$ cat src/rtl/imem_loader.sv
// imem_loader: fills a writable instruction memory from a host byte stream
// and holds the CPU in reset until a complete, checksummed image is in place.
//
// Stream format: length byte N (1..DEPTH), N data bytes, one checksum byte
// equal to the 8-bit sum of the data bytes.
//
// Ports:
//   clk        system clock, rising edge
//   reset      synchronous active-high reset
//   in_valid   host byte valid
//   in_data    host byte
//   in_ready   loader accepts a byte this cycle
//   im_wr      instruction memory write strobe (one cycle per word)
//   im_abus    instruction memory write address
//   im_dbus    instruction memory write data
//   cpu_reset  CPU reset, high unless the image is loaded and verified
//   done       image loaded and verified, CPU running
//   err        load failed (bad length or checksum)
//   word_cnt   number of words written so far
//
// state  | meaning
// -------+-----------------------------------------------
// LEN    | waiting for the length byte
// DATA   | writing data bytes, one memory word per byte
// CSUM   | waiting for the checksum byte
// RUN    | image verified, CPU released; terminal until reset
// ERROR  | bad length or checksum, CPU held; terminal until reset

module imem_loader #(
    parameter int ADDR_W = 5,
    parameter int DATA_W = 8,
    parameter int DEPTH  = 32
) (
    input  logic              clk,
    input  logic              reset,
    input  logic              in_valid,
    input  logic [DATA_W-1:0] in_data,
    output logic              in_ready,
    output logic              im_wr,
    output logic [ADDR_W-1:0] im_abus,
    output logic [DATA_W-1:0] im_dbus,
    output logic              cpu_reset,
    output logic              done,
    output logic              err,
    output logic [ADDR_W:0]   word_cnt
);

    typedef enum logic [2:0] {
        ST_LEN   = 3'd0,
        ST_DATA  = 3'd1,
        ST_CSUM  = 3'd2,
        ST_RUN   = 3'd3,
        ST_ERROR = 3'd4
    } state_t;

    localparam logic [DATA_W-1:0] DEPTH_V = DATA_W'(DEPTH);

    state_t            state_q, state_d;
    logic [ADDR_W:0]   rem_q, rem_d;      // data bytes still expected
    logic [ADDR_W:0]   cnt_q, cnt_d;
    logic [DATA_W-1:0] sum_q, sum_d;
    logic              wr_q, wr_d;
    logic [ADDR_W-1:0] abus_q, abus_d;
    logic [DATA_W-1:0] dbus_q, dbus_d;
    logic              accept;

    always_ff @(posedge clk) begin
        if (reset) begin
            state_q <= ST_LEN;
            rem_q   <= '0;
            cnt_q   <= '0;
            sum_q   <= '0;
            wr_q    <= 1'b0;
            abus_q  <= '0;
            dbus_q  <= '0;
        end else begin
            state_q <= state_d;
            rem_q   <= rem_d;
            cnt_q   <= cnt_d;
            sum_q   <= sum_d;
            wr_q    <= wr_d;
            abus_q  <= abus_d;
            dbus_q  <= dbus_d;
        end
    end

    always_comb begin
        state_d = state_q;
        rem_d   = rem_q;
        cnt_d   = cnt_q;
        sum_d   = sum_q;
        wr_d    = 1'b0;
        abus_d  = abus_q;
        dbus_d  = dbus_q;

        in_ready = (state_q == ST_LEN) || (state_q == ST_DATA) || (state_q == ST_CSUM);
        accept   = in_valid && in_ready;

        case (state_q)
            ST_LEN: begin
                if (accept) begin
                    if ((in_data != '0) && (in_data <= DEPTH_V)) begin
                        rem_d   = in_data[ADDR_W:0];
                        state_d = ST_DATA;
                    end else begin
                        state_d = ST_ERROR;
                    end
                end
            end
            ST_DATA: begin
                if (accept) begin
                    wr_d   = 1'b1;
                    abus_d = cnt_q[ADDR_W-1:0];
                    dbus_d = in_data;
                    cnt_d  = cnt_q + 1'b1;
                    sum_d  = sum_q + in_data;
                    rem_d  = rem_q - 1'b1;
                    // terminal count: this byte was the last one
                    if (rem_q == {{ADDR_W{1'b0}}, 1'b1}) begin
                        state_d = ST_CSUM;
                    end
                end
            end
            ST_CSUM: begin
                if (accept) begin
                    state_d = (in_data == sum_q) ? ST_RUN : ST_ERROR;
                end
            end
            ST_RUN:   state_d = ST_RUN;
            ST_ERROR: state_d = ST_ERROR;
            default:  state_d = ST_ERROR;
        endcase
    end

    assign im_wr     = wr_q;
    assign im_abus   = abus_q;
    assign im_dbus   = dbus_q;
    assign word_cnt  = cnt_q;
    assign done      = (state_q == ST_RUN);
    assign err       = (state_q == ST_ERROR);
    assign cpu_reset = (state_q != ST_RUN);

endmodule

$ cat config.mk
export PLATFORM = asap7
export DESIGN_NAME = imem_loader
export DESIGN_NICKNAME = d
export VERILOG_FILES = /design/src/rtl/imem_loader.sv
export SDC_FILE = /design/constraint.sdc
export NUM_CORES = 1
export LEC_CHECK = 0
export BUFFER_PORTS_ARGS = -buffer_cell BUFx2_ASAP7_75t_R
export CAP_MARGIN = 20
export CORE_ASPECT_RATIO = 1.5
export CORE_MARGIN = 2
export CORE_UTILIZATION = 35
export CORNER = BC
export CTS_BUF_LIST = BUFx2_ASAP7_75t_R BUFx4_ASAP7_75t_R BUFx8_ASAP7_75t_R
export DETAILED_ROUTE_END_ITERATION = 10
export PLACE_DENSITY = 0.52
export SLEW_MARGIN = 20
export SYNTH_ARGS = -nofsm -noshare
export SYNTH_HDL_FRONTEND = slang
export SYNTH_SLANG_ARGS = --single-unit
$ cat constraint.sdc
# times in ps, capacitances in fF
create_clock -name clk -period 320 [get_ports clk]
set_clock_uncertainty 10 [all_clocks]
set_input_delay 16 -clock clk [delete_from_list [all_inputs] [get_ports clk]]
set_output_delay 16 -clock clk [all_outputs]
set_load 0.5 [all_outputs]
### Word-level counts from Yosys, hierarchy flattened

Cells that the tools add are included.

* output and inout port bits: 24
* register bits: 37
* input bits: 11

* equality and inequality tests: 12
* add/subtract/negate cells: 3
* magnitude comparators: 1
* mux-type cells: 12
* bitwise operators: 1
* reduce and logical (&&, ||, !) cells: 11

Operators with widths (count)
* $mux 3: 6
* $mux 6: 3
* $pmux 3 s4: 1
* $pmux 6 s2: 1
* $add 8x8->8: 1
* $eq 8x8->1: 1
* $le 8x6->1 const B: 1
* $reduce_and 4->1: 2
* $reduce_bool 8->1: 1
* $add 6x1->6 const B: 1
* $eq 3x2->1 const B: 2
* $eq 6x1->1 const B: 1
* $ne 2x2->1 const B: 3
* $sub 6x1->6 const B: 1
* $ne 2x1->1 const B: 2
* $eq 3x1->1 const B: 1
* $eq 3x3->1 const B: 1
* $logic_not 3->1: 1
* $ne 3x2->1 const B: 1
* $logic_and 1x1->1: 2
* $logic_or 1x1->1: 2
* $reduce_and 2->1: 1
* $reduce_bool 2->1: 1
* $reduce_or 2->1: 1
* other kinds (2): 2

### Longest topological paths before layout

* depth after elaboration: 6
* gate-level depth with buffers: 9
* gate-level depth less buffers: 9

### Worst setup path before layout

No wires, ideal clock.

* path kind: register -> register
* start point: register sum_q[0]
* end point: register sum_q[6]
* arrival: 194.9 ps
* stages on the path, launching flop included: 10
* path slack: 99.7 ps
* path buffers: 0
* cell sequence: DFFHQNx1 -> INVx1 -> AND2x2 -> FAx1 -> INVx1 -> MAJx2 -> AO221x1 -> AND3x1 -> OR4x1 -> NAND2x1

* cells in the longest elaborated chain, start to end: 1

Ends and longest elaborated chain
* start: declaration: line 61 `logic [DATA_W-1:0] sum_q, sum_d;`
* start signal: assignment: line 80 `sum_q <= sum_d;`
* $add 8x8->8: line 116 `sum_d = sum_q + in_data;`

No other way between the ends.
A chain may end at the register's enable or synchronous reset.

### Final worst setup path

* start point: register state_q[1]
* end point: register cnt_q[4] (netlist: word_cnt[4])

* cells in the longest elaborated chain, start to end: 5
* elaborated cells between the ends (all ways): 7
* classes of those cells: eq/ne: 2; reduce/logical: 5

Ends and longest elaborated chain
* start: declaration: line 58 `state_t state_q, state_d;`
* start signal: assignment: line 77 `state_q <= state_d;`
* $eq 3x1->1 or $logic_not 3->1 (tied branches): line 96, 99
* $logic_or 1x1->1 (2 in series): line 96 `in_ready = (state_q == ST_LEN) || (state_q == ST_DATA) || (state_q == ST_CSUM);`
* $logic_and 1x1->1: line 97 `accept = in_valid && in_ready;`
* $reduce_and 2->1 (no source line) (*)
* end signal: assignment: line 79 `cnt_q <= cnt_d;`
* end: declaration: line 60 `logic [ADDR_W:0] cnt_q, cnt_d;`

Every way passes the cells marked *; elsewhere a longest branch is shown, timed or not.

==> results.txt <==
Syn avg cell area = 0.123 sq um
Status = finished, final reports clean
Most frequent cells in the layout = 43 x BUFx2, 37 x DFFHQNx1, 36 x INVx1
Reg2reg start = state_q[1]
Total Wirelength = 718 microns
R2R cell count = 7
Fin nets = 316
CTS tree = built
Endpoints failing hold = 0
Pwr/cell area = 8830 mW/mm^2
Lkg Pwr = 0.0247 uW
Via/cell ratio = 6.18
Crit share post-route = 71.3%
Setup TNS = 0 ps
Final Power = 337 uW
Port Buffers = 34
Worst path slowest cell = DFFHQNx1
H-Tree Depth = 2
Final worst slack = 91.8 ps
FMAX = 4380 MHz
Hold_sp = reset
Crit-path cells = AND3x1, BUFx3, NAND2x1, OR4x1, OR2x2, XNOR2x2, AND2x2
Startpoint Class = flip-flop
Layout cell share with drive strength beyond 1 = 36.5%
Critical Path Fanout Max = 13
Pre-CTS setup slack = 91.0 ps
I/O Pins = 35
Initial cell density of the core = 36.2%
# diodes = 0
Most common cell after layout, fill and taps aside = BUFx2
Clk sinks = 37
Routed vias = 2,410
Final Critical Period = 228 ps
Top cells by area, synth = DFFHQNx1 33%, AO21x1 7.7%, XNOR2x2 5.8%
Synth Cell Area = 32.9 sq um
Register area share after synthesis = 32.8%
Insertion delay to the later sink of the worst-skew pair = 43 ps
Area Overhead vs Synth = 15.9%
CTS root buf = BUFx4
Clock-pin slew on the worst setup and hold paths = 18 ps
Crit path buf inv count = 1
Worst reg2reg setup slack = 92 ps
All-Layer GR Usage = 4.80%
Critical path startpoint = state_q[1]
Cell count after synthesis = 267
Max capacitance violation total = 0
ANT nets after route = 0
FP Rows = 43
Initial drt markers = 89
Die width = 11.9 microns
Core ar. = 90.9 sq um
WL/cell = 1.84 microns
Postcts setup bufs = 0
Grt total ovfl = 0
Hold slack = 0.00897 ps
First-pass GRT wire length = 1160 microns
Critical Path Sink Type = flip-flop
Req. time, crit path = 345 ps
Die height = 15.9 microns
Peak supply drop = 2980 uV
Syn Nets = 279
Die ar. = 189 sq um
Crit Path Class = flip-flop to flip-flop
HP Class = input pin to flip-flop
Drt drc = 0
Vias in the first global route = 2,363
Relative slew margins = 76.5%
Detailed placement HPWL = 541 microns
Fin. max-slew vios = 0
Largest net degree at the start of global routing = 22
Hold Path Stages = 3
Critical R2R Capture = word_cnt[4]
Yosys top cell area share = 32.8%
Hold Crit Endpoint = rem_q[4]
Seq cells post-synth = 37
Setup violators final = 0
CTS Buf Count = 5
Delay-heaviest family, CP = simple AND/OR/NAND/NOR gates
GPL Wtd Cong = 0.547
Measured slew at the worst slew-check pin = 75.3 ps
CP max stage delay = 59 ps
Unique masters post-synth = 29
RSZ-0062 raised after global routing = no
Longest Clk Path Bufs = 2
Worst endpoint data arrival time = 253 ps
Area leader, netlist = DFFHQNx1
Ys Warns = 1
Drt pass-1 iters = 4
worst register-to-register path, stage delays in order, from the launching register on:
cell	delay [ps]
DFFHQNx1	59
AND3x1	26
BUFx3	22
NAND2x1	12
OR4x1	34
OR2x2	24
XNOR2x2	22
AND2x2	14
power by group:
part | switching, uW | total (uW) | internal, uW
logic | 22.7 | 42.9 | 20.2
clock network | 62.3 | 116 | 53.5
registers | 2.32 | 178 | 176
routing by layer:
metal,vias up,routed length [microns],track usage [%]
M7,-,0,0
M6,0,0,0
M5,0,34,1.84
M4,28,32,1.36
M3,81,387,10.8
M2,1320,263,9.01
M1,981,-,-
logic make-up (layout without fill, tap and decap cells):
logic type,after synthesis,in the layout,synth area share [%]
xor gates and xnor gates,14,14,6.86
and+or+nand+nor,80,80,21.7
buffers and inverters,53,90,9.43
adders and majority gates,4,4,1.81
AOI/OAI and AO/OA,79,79,27.4
DFF,37,37,32.8
state kept, by name, indices dropped and copies added (netlist names):
signal and flops:
im_abus 5, im_wr 1, rem_q 6, sum_q 8
state_q 3, im_dbus 8, word_cnt 6
stage by stage:
| stage | cell area, sq um | utilization (%) | std cells |
|---|---|---|---|
| 2_1_floorplan | 32.9 | - | 267 |
| 3_3_place_gp | 36.7 | 40.4 | 374 |
| 3_5_place_dp | 36.7 | 40.4 | 374 |
| 4_1_cts | 38.2 | 42.0 | 390 |
| 5_1_grt | 38.2 | 42.0 | 390 |
| 6_report | 38.2 | 42.0 | 390 |
repair_timing:
item	CTS	global route
resized for setup	0	0
hold endpoints to repair	15	0
hold buffers	9	0
synthesized netlist by cell type (all sizes together):
cell type  count
AO221          4
MAJ            3
OR4            3
AOI21          7
DFFHQN        37
NOR2           8
AND4           2
OR2            9
OA211         13
AND2          15
BUF           17
INV           36
FA             1
OA21           3
AO32           4
AO22           3
OAI21          7
AOI211         8
AND3          17
NAND2         16
OR5            2
OR3            8
AOI221         1
XNOR2         13
XOR2           1
AO21          29
area by class of cell:
class	count	area [sq um]
Clock buffer	6	0.685
Clock inverter	1	0.0875
Fill cell	503	52.7
Inverter	36	1.57
Multi-Input combinational cell	177	19.0
Sequential cell	37	10.8
Tap cell	86	2.51
Timing Repair Buffer	47	3.48
worst max-delay path by stage:
stage | depth (start not counted) | end | slack (ps)
6_report | 7 | word_cnt[4] | 92
5_1_grt | 7 | word_cnt[4] | 85
4_1_cts | 7 | word_cnt[4] | 94
3_5_place_dp | 7 | word_cnt[4] | 91
3_3_place_gp | 7 | word_cnt[4] | 93
2_1_floorplan | 9 | sum_q[6] | 100
Note: power is estimated with default switching activity, not from simulation.
